===== config.mk =====
export PLATFORM = asap7
export DESIGN_NAME = ghost_mode_scheduler
export DESIGN_NICKNAME = d
export VERILOG_FILES = /design/src/rtl/ghost_mode_pkg.sv /design/src/rtl/ghost_mode_scheduler_sec_tick_gen.sv /design/src/rtl/ghost_mode_scheduler.sv
export SDC_FILE = /design/constraint.sdc
export NUM_CORES = 1
export LEC_CHECK = 0
export BUFFER_PORTS_ARGS = -buffer_cell BUFx2_ASAP7_75t_R
export CORE_MARGIN = 1
export CORE_UTILIZATION = 60
export CORNER = TC
export DETAILED_ROUTE_END_ITERATION = 10
export PLACE_DENSITY = 0.9
export SLEW_MARGIN = 20
export SYNTH_ARGS = -nofsm -noshare
export SYNTH_HDL_FRONTEND = slang
export SYNTH_SLANG_ARGS = --single-unit

===== constraint.sdc =====
# times in ps, capacitances in fF
create_clock -name clk -period 365 [get_ports clk]
set_input_delay 54.75 -clock clk [delete_from_list [all_inputs] [get_ports clk]]
set_output_delay 54.75 -clock clk [all_outputs]
set_load 0.5 [all_outputs]

===== src/rtl/ghost_mode_pkg.sv =====
// Shared ghost-mode constants: phase durations, scatter/chase encoding,
// ghost indices and house-release times. Used by the scheduler and ghost modules.
package ghost_mode_pkg;

  localparam int GHOST_BLINKY = 0;
  localparam int GHOST_PINKY  = 1;
  localparam int GHOST_INKY   = 2;
  localparam int GHOST_CLYDE  = 3;
  localparam int NUM_GHOSTS   = 4;

  localparam logic [2:0] LAST_PHASE = 3'd7;
  localparam logic [4:0] SEC_MAX    = 5'd31;

  typedef enum logic {
    MODE_SCATTER = 1'b0,
    MODE_CHASE   = 1'b1
  } phase_kind_e;

  localparam logic [4:0] RELEASE_SEC [NUM_GHOSTS] = '{
    GHOST_BLINKY: 5'd0,
    GHOST_PINKY:  5'd5,
    GHOST_INKY:   5'd13,
    GHOST_CLYDE:  5'd17
  };

  // Duration in seconds of each phase; phase 7 never ends, so its entry is unused.
  function automatic logic [4:0] phase_dur(input logic [2:0] idx);
    case (idx)
      3'd0:    return 5'd7;
      3'd1:    return 5'd20;
      3'd2:    return 5'd7;
      3'd3:    return 5'd20;
      3'd4:    return 5'd5;
      3'd5:    return 5'd20;
      3'd6:    return 5'd5;
      default: return SEC_MAX;
    endcase
  endfunction

  // Even phases scatter, odd phases chase.
  function automatic phase_kind_e phase_kind(input logic [2:0] idx);
    return idx[0] ? MODE_CHASE : MODE_SCATTER;
  endfunction

  // One bit per ghost that is allowed out of the house after 'elapsed' seconds.
  function automatic logic [NUM_GHOSTS-1:0] release_mask(input logic [4:0] elapsed);
    logic [NUM_GHOSTS-1:0] mask;
    for (int i = 0; i < NUM_GHOSTS; i++) begin
      mask[i] = (elapsed >= RELEASE_SEC[i]);
    end
    return mask;
  endfunction

endpackage


===== src/rtl/ghost_mode_scheduler_sec_tick_gen.sv =====
// Enable-gated seconds divider: one-cycle sec_tick every TICK_DIV enabled cycles.
// The count holds while enable is low so game time freezes cleanly.
module sec_tick_gen #(
  parameter int TICK_DIV = 4
) (
  input  logic clk,
  input  logic reset,
  input  logic enable,
  output logic sec_tick
);

  localparam int CNT_W = (TICK_DIV > 1) ? $clog2(TICK_DIV) : 1;
  localparam logic [CNT_W-1:0] DIV_LAST = CNT_W'(TICK_DIV - 1);

  logic [CNT_W-1:0] div_q, div_d;

  assign sec_tick = enable && (div_q == DIV_LAST);

  // Next divider count: wrap on the last cycle of a second, hold when disabled.
  always_comb begin
    div_d = div_q;
    if (enable) begin
      div_d = (div_q == DIV_LAST) ? '0 : div_q + CNT_W'(1);
    end
  end

  // Divider register with synchronous active-low reset.
  always_ff @(posedge clk) begin
    if (!reset) begin
      div_q <= '0;
    end else begin
      div_q <= div_d;
    end
  end

endmodule


===== src/rtl/ghost_mode_scheduler.sv =====
// Ghost scatter/chase/frightened mode scheduler with house-release timers.
// Optional frightened mode is built only when GHOST_FRIGHT_EN is defined;
// otherwise pellets are ignored and isFrightened/frightFlash stay low.
module ghost_mode_scheduler
  import ghost_mode_pkg::*;
#(
  parameter int CLK_HZ     = 25_000_000,
  parameter int TICK_DIV   = CLK_HZ,
  parameter int FRIGHT_SEC = 6
) (
  input  logic       clk,
  input  logic       reset,
  input  logic       enable,
  input  logic       pellet_eaten,
  input  logic       level_restart,
  output logic       isScatter,
  output logic       isChase,
  output logic       isFrightened,
  output logic       frightFlash,
  output logic       reverse_pulse,
  output logic [3:0] ghostRelease,
  output logic [2:0] phaseIdx
);

  logic       sec_tick;
  logic       tick_reset;
  logic [2:0] phase_q, phase_d;
  logic [4:0] phase_sec_q, phase_sec_d;
  logic [4:0] elapsed_q, elapsed_d;
  logic [3:0] release_q, release_d;
  logic       reverse_q, reverse_d;
  logic       scatter_q, scatter_d;
  logic       chase_q, chase_d;
  logic       phase_rev;
  logic       fright_q, fright_d;
  logic       fright_rev;
  logic       pellet_take;

  // A level restart also restarts the divider so the first second is a full one.
  assign tick_reset = reset & ~level_restart;

  sec_tick_gen #(
    .TICK_DIV (TICK_DIV)
  ) u_sec_tick_gen (
    .clk      (clk),
    .reset    (tick_reset),
    .enable   (enable),
    .sec_tick (sec_tick)
  );

`ifdef GHOST_FRIGHT_EN
  logic [3:0] fright_cnt_q, fright_cnt_d;
  logic       flash_q, flash_d;

  assign pellet_take = enable & pellet_eaten & ~level_restart;

  // Frightened timer: a pellet (re)loads it, each second counts it down to zero.
  always_comb begin
    fright_d     = fright_q;
    fright_cnt_d = fright_cnt_q;
    fright_rev   = 1'b0;
    if (level_restart) begin
      fright_d     = 1'b0;
      fright_cnt_d = '0;
    end else if (pellet_take) begin
      fright_d     = 1'b1;
      fright_cnt_d = 4'(FRIGHT_SEC);
      fright_rev   = 1'b1;
    end else if (sec_tick && fright_q) begin
      fright_cnt_d = fright_cnt_q - 4'd1;
      if (fright_cnt_q == 4'd1) begin
        fright_d = 1'b0;
      end
    end
    flash_d = fright_d && (fright_cnt_d <= 4'd2);
  end

  // Frightened state registers.
  always_ff @(posedge clk) begin
    if (!reset) begin
      fright_q     <= 1'b0;
      fright_cnt_q <= '0;
      flash_q      <= 1'b0;
    end else begin
      fright_q     <= fright_d;
      fright_cnt_q <= fright_cnt_d;
      flash_q      <= flash_d;
    end
  end

  assign frightFlash = flash_q;
`else
  logic       unused_pellet;
  logic [3:0] unused_fright_sec;

  assign unused_pellet     = pellet_eaten;
  assign unused_fright_sec = 4'(FRIGHT_SEC);
  assign pellet_take       = 1'b0;
  assign fright_q          = 1'b0;
  assign fright_d          = 1'b0;
  assign fright_rev        = 1'b0;
  assign frightFlash       = 1'b0;
`endif

  // Phase sequencing and elapsed time; the phase clock pauses while frightened
  // and a pellet arriving on a phase-end tick defers the advance.
  always_comb begin
    phase_d     = phase_q;
    phase_sec_d = phase_sec_q;
    elapsed_d   = elapsed_q;
    phase_rev   = 1'b0;
    if (level_restart) begin
      phase_d     = '0;
      phase_sec_d = '0;
      elapsed_d   = '0;
    end else if (sec_tick) begin
      if (elapsed_q != SEC_MAX) begin
        elapsed_d = elapsed_q + 5'd1;
      end
      if (!fright_q && !pellet_take) begin
        if (phase_q == LAST_PHASE) begin
          if (phase_sec_q != SEC_MAX) begin
            phase_sec_d = phase_sec_q + 5'd1;
          end
        end else if (phase_sec_q == phase_dur(phase_q) - 5'd1) begin
          phase_d     = phase_q + 3'd1;
          phase_sec_d = '0;
          phase_rev   = 1'b1;
        end else begin
          phase_sec_d = phase_sec_q + 5'd1;
        end
      end
    end
  end

  // Registered outputs derived from the next state so they follow the cause by one cycle.
  always_comb begin
    release_d = level_restart ? '0 : (release_q | release_mask(elapsed_d));
    reverse_d = ~level_restart & (phase_rev | fright_rev);
    scatter_d = ~fright_d & (phase_kind(phase_d) == MODE_SCATTER);
    chase_d   = ~fright_d & (phase_kind(phase_d) == MODE_CHASE);
  end

  // Scheduler state and output registers.
  always_ff @(posedge clk) begin
    if (!reset) begin
      phase_q     <= '0;
      phase_sec_q <= '0;
      elapsed_q   <= '0;
      release_q   <= '0;
      reverse_q   <= 1'b0;
      scatter_q   <= 1'b1;
      chase_q     <= 1'b0;
    end else begin
      phase_q     <= phase_d;
      phase_sec_q <= phase_sec_d;
      elapsed_q   <= elapsed_d;
      release_q   <= release_d;
      reverse_q   <= reverse_d;
      scatter_q   <= scatter_d;
      chase_q     <= chase_d;
    end
  end

  assign isScatter     = scatter_q;
  assign isChase       = chase_q;
  assign isFrightened  = fright_q;
  assign reverse_pulse = reverse_q;
  assign ghostRelease  = release_q;
  assign phaseIdx      = phase_q;

endmodule


### Word level (Yosys, flattened, before mapping)

Cells that the tools add are included.

* flip-flop bits (word level): 45
* input port bits: 5
* output and inout bits: 12
* logic and storage cells: 62

* add/subtract/negate cells: 5
* $lt $le $gt $ge: 3
* eq/ne operators: 12
* multiplexer cells: 20
* bitwise gates (word level): 6
* reduce and logical (&&, ||, !) cells: 7

Operators by type and width (number)
* 2-to-1 mux 5 bit: 9
* adder 25 x 1 -> 25 bit, second input constant: 1
* equality test 25 bit, second input constant: 1
* 2-to-1 mux 25 bit: 1
* case mux 5 bit (3 select lines): 1
* equality test 3 bit, second input constant: 4
* adder 5 x 1 -> 5 bit, second input constant: 2
* inequality test 5 bit, second input constant: 2
* 2-to-1 mux 1 bit: 7
* equality test 3 x 2 -> 1 bit, second input constant: 2
* 2-to-1 mux 3 bit: 2
* OR reduction 2 bit: 3
* equality test 5 bit: 1
* greater-or-equal comparator 5 x 3 -> 1 bit, second input constant: 1
* greater-or-equal comparator 5 x 4 -> 1 bit, second input constant: 1
* greater-or-equal comparator 5 bit, second input constant: 1
* subtractor 5 x 1 -> 5 bit, second input constant: 1
* OR 4 bit: 1
* adder 3 x 1 -> 3 bit, second input constant: 1
* equality test 3 x 1 -> 1 bit, second input constant: 1
* logical NOT 3 bit: 1
* inverter 1 bit: 3
* OR reduction 3 bit: 1
* AND 1 bit: 2
* other kinds (3): 3

### Logic depth before layout (Yosys ltp)

Gate-level depths: netlist of the first run.

* word-level depth: 14
* mapped depth: 9
* mapped depth without buffers: 6

### Hierarchy

From an unflattened synthesis of the first run, not the netlist that was laid out.

* cell total of the unflattened synthesis: 260
* area total of the unflattened synthesis: 34.103 µm²

Modules (own cells, without submodules)
* sec_tick_gen: instances 1, cells an instance 129, area an instance 18.196 µm², seq. area each 7.290 µm²
* ghost_mode_scheduler: instances 1, cells an instance 131, area an instance 15.907 µm², seq. area each 5.540 µm²

### Least setup slack after synthesis of the first run

Ideal clock, no wire load.

* kind: flip-flop to flip-flop
* start point: register u_sec_tick_gen.div_q[1]
* end point: register phase_sec_q[3]
* library setup time: 15.1 ps
* data arrival time: 333.5 ps
* required time: 349.9 ps
* setup slack: 16.4 ps
* cell stages (with the launch flop): 9
* path buffers: 2
* clock period less this slack: 348.6 ps
* cells stage by stage: DFFHQNx1 OR2x2 OR5x1 BUFx3 OR5x1 BUFx6f OR5x1 XOR2x2 AND2x4

* longest elaborated chain between the ends: 3

RTL lines
* start: declaration: RTL line ghost_mode_scheduler_sec_tick_gen.sv:15 `logic [CNT_W-1:0] div_q, div_d;`
* start signal: assignment: RTL line ghost_mode_scheduler_sec_tick_gen.sv:32 `div_q <= div_d;`
* equality test 25 bit: RTL line ghost_mode_scheduler_sec_tick_gen.sv:17 `assign sec_tick = enable && (div_q == DIV_LAST);`
* logical AND 1 bit: RTL line ghost_mode_scheduler_sec_tick_gen.sv:17
* AND reduction 2 bit (no line)
* end signal: assignment: RTL line ghost_mode_scheduler.sv:156 `phase_sec_q <= phase_sec_d;`
* end: declaration: RTL line ghost_mode_scheduler.sv:28 `logic [4:0] phase_sec_q, phase_sec_d;`

No other way between the ends.
A chain may end at the register's enable or synchronous reset.

### Worst setup path in the final report of the first run

* start point: register u_sec_tick_gen.div_q[11]
* end point: register release_q[1] (netlist: ghostRelease[1])

* longest elaborated chain between the ends: 6

RTL lines
* equality test 25 bit: RTL line ghost_mode_scheduler_sec_tick_gen.sv:17
* logical AND 1 bit: RTL line ghost_mode_scheduler_sec_tick_gen.sv:17
* 2-to-1 mux 5 bit: RTL line ghost_mode_scheduler.sv:116 `end else if (sec_tick) begin`
* 2-to-1 mux 5 bit: RTL line ghost_mode_scheduler.sv:112 `if (level_restart) begin`
* greater-or-equal comparator 5 x 3 -> 1 bit: RTL line ghost_mode_pkg.sv:49 `mask[i] = (elapsed >= RELEASE_SEC[i]);`
* OR 4 bit: RTL line ghost_mode_scheduler.sv:138 `release_d = level_restart ? '0 : (release_q | release_mask(elapsed_d));`
* end signal: assignment: RTL line ghost_mode_scheduler.sv:158 `release_q <= release_d;`
* end: declaration: RTL line ghost_mode_scheduler.sv:30 `logic [3:0] release_q, release_d;`

No other way between the ends.

==> reports/results.ini, run 1 <==
[clock_tree]
clock_sinks = 44
insertion_delay_ps = 56
root_buffer = BUFx2
clockBufferDepth = 2
htreeDepth = 2
cts-resized-gates = 0
hold_buffers = 0
cts_tree = done
cts.clk_slew.worst_paths_ps = 43
cts-buffers-inserted = 5
postCtsSetupBuffers = 0

[global_route]
gr-total-overflow = 0
grt_max_degree = 18
grt_pass1_wl_microns = 788
gr-usage-all-layers_pct = 6.88
grt_pass1_vias = 1893

[synth]
synth_top_cell_area_share_pct = 39.7
yosysSeqAreaShare_pct = 39.7
async_reset_ff_share_pct = 0
synth_top_cell_by_area = DFFHQNx1
avgSynthCellArea_sq_um = 0.131
synth_seq_cells = 44
netlist_area_sq_um = 32.3
synth.distinct_cells = 32
syn_inst = 246
yosys_warnings = 1
ys.flop_type = DFFHQNx1
synth_area_leaders = DFFHQNx1 40%, AND3x1 6.2%, NAND2x1 6.0%

[route]
wl_m4_microns = 27
first_pass_iters = 3
vias_per_cell = 6.48
route.detailed.drc = 0
m3_wirelength_microns = 226
wirelength_m2_microns = 194
drt_iter0_drc = 47
wire_per_inst_microns = 1.46
wl_microns = 464
antenna_left = 0
dr_total_vias = 2053

[die]
die_w_microns = 9.33
chipHeight_microns = 9.33
core_sq_um = 51.2
start_util_pct = 63.1
ioPinCount = 17
dieArea_sq_um = 87.1
num_rows = 26

[setup_path]
critPathMostFrequentCell = OR4x1
endpoint_kind = flop
worstPathCellList = OR4x1 -> OR4x1 -> OR5x1 -> BUFx3 -> NAND3x1 -> AND4x1 -> OA31x2
max_stage_delay_ps = 72
rr_worst_depth = 7
critPathMaxFanout = 7
path_delay_family = simple AND/OR/NAND/NOR gates
worst-path-buf-inv = 1
rrSetupSlack_ps = 11
rr_startpoint = u_sec_tick_gen.div_q[11]
worstReg2RegEnd = ghostRelease[1]
crit_arrival_ps = 396
crit_type = flop to flop
cp-start-kind = flop
worstPathRequired_ps = 407
cpMaxStageDelayCell = DFFHQNx1
critPathLaunch = u_sec_tick_gen.div_q[11]

[layout]
final_cells = 317
syn_to_final_growth_pct = 8.81
most-common-layout-cells = 44 x DFFHQNx1, 23 x INVx1, 23 x AND3x1, 22 x NAND2x1, 19 x BUFx2
antenna_cells = 0
nFillCells = 261
layout_commonest_cell = DFFHQNx1
layout.nets = 269
drive_gt1_share_pct = 32.1

[timing]
finClkSkew_ps = 6.91
fin_crit_ps = 354
finalSetupViolCount = 0
final_hold_viol_count = 0
tightest_slew_ps = 80.6
slew_viol_final = 0
finalCritPeriodShare_pct = 96.9
relSlewSlack_pct = 74.8
max_freq_ghz = 2.83
tns_ps = 0
grt_setup_unrepaired = false

[run]
maxCapViolCount = 0

[status]
status = completed

[hold_path]
min_to = elapsed_q[3]
hp-class = primary input to flop
hold_depth = 2
min_from = reset

[placed_design]
io_buffer_count = 13
dp_cells = 309
gp_congestion = 0.533
dp_hpwl_microns = 346

[pwr]
p_leak_nw = 32.8
irDropWorstVdd_v = 0.00257
powerDensity_nw_per_um2 = 6350

-- Yosys cell counts (3+ instances only) --
cell type / instances
OR5x1: 6
OR2x2: 16
XOR2x2: 8
OR3x1: 17
OA31x2: 3
OAI21x1: 12
AO32x1: 3
AO21x1: 4
DFFHQNx1: 44
AND2x2: 12
NOR2x1: 6
BUFx2: 8
OA211x2: 6
INVx1: 23
AND3x1: 23
NAND2x1: 22
OA21x2: 4
OR4x1: 10
-- through the flow --
step	utilization, %	hold slack, ps	total power, W	setup WS, ps	cell area (sq um)
after floorplan	-	54.3	0.000153	16.4	32.3
after global placement	67.2	57.7	0.000154	14.1	34.4
after detailed placement	67.2	58.0	0.000155	9.48	34.4
after CTS	68.6	14.7	0.000223	6.70	35.1
after global routing	68.6	12.5	0.000228	0.393	35.1
final	68.6	16.3	0.000223	11.3	35.1
-- worst reg2reg max path: cells and delay by family, from the launching register on --
kind,cells,stage delay [ps]
and+or+nand+nor,5,203
DFF,1,72
buffers and inverters,1,36
AOI/OAI and AO/OA,1,29
-- registers in the layout, indices dropped and copies added (netlist names) --
register	count
phase_sec_q	5
elapsed_q	5
ghostRelease	4
phaseIdx	3
isScatter	1
reverse_pulse	1
u_sec_tick_gen.div_q	25
-- logic make-up after synthesis --
group	share of synthesized area, %
AOI/OAI and AO/OA	14.0
xor gates and xnor gates	5.51
buffers and inverters	6.91
DFF	39.7
other	0.136
and+or+nand+nor	33.7
-- worst max path at each step --
stage	to	slack (ps)	cells after the start
floorplan	phase_sec_q[3]	16	8
global placement	ghostRelease[1]	14	8
detailed placement	ghostRelease[1]	9	8
CTS	ghostRelease[1]	7	7
global route	ghostRelease[1]	0.4	7
finish	ghostRelease[1]	11	7
-- metal layers --
| layer | GRT usage [%] | part of all wire, % | vias up |
|---|---|---|---|
| M1 | - | - | 871 |
| M2 | 15.3 | 42 | 1085 |
| M3 | 13.4 | 49 | 82 |
| M4 | 1.97 | 5.8 | 15 |
| M5 | 2.89 | 3.2 | 0 |
| M6 | 0 | 0 | 0 |
| M7 | 0 | 0 | - |
-- power by group --
part	switching, W	internal, W
clock	0.0000457	0.0000293
combinational	0.00000408	0.00000197
sequential	0.000000301	0.000142
-- cell type report --
class                           count  area, sq um  share of cell area, %
Clock buffer                        7        0.642                   1.83
Clock inverter                      1       0.0729                  0.208
Inverter                           24         1.06                   3.03
Multi-Input combinational cell    165         17.2                   48.9
Sequential cell                    44         12.8                   36.5
Tap cell                           52         1.52                   4.32
Tie cell                            2       0.0875                  0.249
Timing Repair Buffer               22         1.74                   4.94
Note: power is estimated with default switching activity, not from simulation.
==> run 2: changes to the inputs <==
- ABC_AREA: default -> 1
- PLACE_DENSITY: 0.9 -> 0.89
==> run 2 against run 1 <==
Against the previous run:
- global-route usage rose by 0.84 points
- sequential share of layout area fell by 7.7 points
- clock power fell by 5.6%
- critical path type unchanged
==> reports/results.ini, run 2 <==
[status]
status = completed

[clock_tree]
cts.clk_slew.worst_paths_ps = 47  ; +5 ps
cts-buffers-inserted = 5  ; unchanged
insertion_delay_ps = 58  ; about the same
root_buffer = BUFx2
clockBufferDepth = 2  ; unchanged
htreeDepth = 2  ; unchanged
cts-resized-gates = 0  ; unchanged
clock_sinks = 44  ; unchanged
hold_buffers = 0  ; unchanged
postCtsSetupBuffers = 0  ; unchanged
cts_tree = done

[timing]
finalCritPeriodShare_pct = 83.3  ; -14 points
finalSetupViolCount = 0  ; unchanged
finClkSkew_ps = 6.49  ; -0.420 ps
relSlewSlack_pct = 74.2  ; -0.61 points
fin_crit_ps = 304  ; -49.7 ps
max_freq_ghz = 3.29  ; +16%
tns_ps = 0  ; unchanged
grt_setup_unrepaired = false
tightest_slew_ps = 82.6  ; +1.96 ps
final_hold_viol_count = 0  ; unchanged
slew_viol_final = 0  ; unchanged

[placed_design]
gp_congestion = 0.545  ; +2.1%
io_buffer_count = 13  ; unchanged
dp_hpwl_microns = 529  ; +53%

[route]
wl_microns = 652  ; +41%
wirelength_m2_microns = 249  ; +28%
drt_iter0_drc = 33  ; -30%
first_pass_iters = 3  ; unchanged
vias_per_cell = 6.39  ; -1.3%
m3_wirelength_microns = 355  ; +57%
wire_per_inst_microns = 1.55  ; +5.6%
dr_total_vias = 2698  ; +31%
antenna_left = 0  ; unchanged
wl_m4_microns = 36  ; +33%
route.detailed.drc = 0  ; unchanged

[die]
ioPinCount = 17  ; unchanged
dieArea_sq_um = 107  ; +23%
core_sq_um = 66.9  ; +31%
start_util_pct = 62.3  ; -0.75 points
chipHeight_microns = 10.3  ; +11%
num_rows = 30  ; +15%
die_w_microns = 10.3  ; +11%

[synth]
synth_top_cell_by_area = DFFHQNx1
yosysMostFrequentCell = INVx1
async_reset_ff_share_pct = 0  ; unchanged
synth_area_leaders = DFFHQNx1 31%, NAND2x1 8.4%, NOR2x1 7.1%
synth_seq_cells = 44  ; unchanged
synth_common_cells = 47 x INVx1, 44 x DFFHQNx1, 40 x NAND2x1
yosys_warnings = 1  ; unchanged
avgSynthCellArea_sq_um = 0.121  ; -8.1%
ys.flop_type = DFFHQNx1
syn_inst = 346  ; +41%
yosysSeqAreaShare_pct = 30.8  ; -9.0 points
synth_top_cell_area_share_pct = 30.8  ; -9.0 points
netlist_area_sq_um = 41.7  ; +29%
synth.distinct_cells = 37  ; +16%

[setup_path]
crit_arrival_ps = 362  ; -34 ps
worstPathRequired_ps = 423  ; +15 ps
worst-path-buf-inv = 0  ; -1
max_stage_delay_ps = 90  ; +18 ps
path_delay_family = simple AND/OR/NAND/NOR gates
critPathMaxFanout = 8  ; +1
crit_type = flop to flop
worstPathCellList = NAND2x2 -> NOR2x1 -> NAND3x2 -> NOR2x2 -> NAND2x2 -> NOR2x2 -> NAND2x2 -> XOR2x1 -> NOR2x2
cpMaxStageDelayCell = DFFHQNx1
endpoint_kind = flop
cp-start-kind = flop

[layout]
most-common-layout-cells = 47 x INVx1, 44 x DFFHQNx1, 40 x NAND2x1, 34 x NOR2x1
antenna_cells = 0  ; unchanged
top_register = u_sec_tick_gen.div_q
fin_util_pct = 66.6  ; -2.1 points
layout.nets = 366  ; +36%
syn_to_final_growth_pct = 6.78
largest_reg_flops = 25  ; unchanged
biggestRegsByFlops = u_sec_tick_gen.div_q: 25 flops, elapsed_q: 5 flops, phase_sec_q: 5 flops
layout_commonest_cell = INVx1
drive_gt1_share_pct = 28.7  ; -3.3 points

[hold_path]
hp-class = primary input to flop

[global_route]
grt_pass1_vias = 2629  ; +39%
gr-total-overflow = 0  ; unchanged
gr-usage-all-layers_pct = 7.72  ; +0.84 points
grt_pass1_wl_microns = 1110  ; +41%
grt_max_degree = 18  ; unchanged

[pwr]
p_leak_nw = 38.7  ; +18%
irDropWorstVdd_v = 0.00145  ; -44%
powerDensity_nw_per_um2 = 5010  ; -21%

[run]
maxCapViolCount = 0  ; unchanged

==> run 2: changes by cell type in the layout (fill, tap and decap cells not counted), moves of 11 or more <==
cell     delta
AOI21x1    +13
NOR2x1     +28
NAND2x1    +18
NOR2x2     +15
INVx1      +24
OA21x2     +11
OR2x2      -12
==> run 2: worst paths after layout <==
check,from,cells past startpoint,slack [ps],end
worst max-delay path,u_sec_tick_gen.div_q[17],9,61,phase_sec_q[2]
worst max register to register,u_sec_tick_gen.div_q[17],9,61,phase_sec_q[2]
worst min register to register,ghostRelease[3],1,53,ghostRelease[3]
worst min-delay path,reset,2,9,elapsed_q[3]
==> run 2: stage by stage <==
stage | hold WS [ps] | setup WS [ps] | cells | cell area, sq um | total power, W
floorplan | 51.9 | 90.4 | 347 | 41.8 | 0.000157
global placement | 53.3 | 66.7 | 414 | 43.9 | 0.000159
detailed placement | 53.5 | 61.5 | 414 | 43.9 | 0.000159
CTS | 9.06 | 61.9 | 422 | 44.5 | 0.000224
global route | 6.87 | 49.7 | 422 | 44.5 | 0.000227
finish | 9.27 | 61.0 | 422 | 44.5 | 0.000223
==> run 2: cell type report <==
class	instances	area [sq um]
clock buffers	5	0.365
clock inverters	3	0.277
fillers	338	22.4
inverters	59	2.83
multi-input cells	233	25.2
flip-flops and latches	44	12.8
well taps	60	1.75
tie cells	2	0.0875
repair buffers	16	1.21
==> run 2: cell families (layout without fill, tap and decap cells) <==
kind of cell,Yosys count,after routing,synth area share [%]
XOR/XNOR,7,7,2.76
AO/OA/AOI/OAI,57,57,15.0
other,1,2,0.105
buffers and inverters,68,83,8.74
flip-flops,44,44,30.8
AND/OR/NAND/NOR,169,169,42.7
==> run 2: routing by layer <==
layer | track usage (%) | share of wire (%)
M5 | 1.60 | 1.7
M2 | 16.3 | 38
M4 | 1.46 | 5.5
M3 | 17.6 | 54
M7 | 0 | 0
M6 | 0 | 0
==> run 2: power breakdown <==
part	leakage, nW	switching (W)	internal, W
Clock	0.674	0.0000519	0.0000189
Sequential	9.62	0.000000396	0.000141
Combinational	28.4	0.00000694	0.00000335
Total	38.7	0.0000592	0.000164
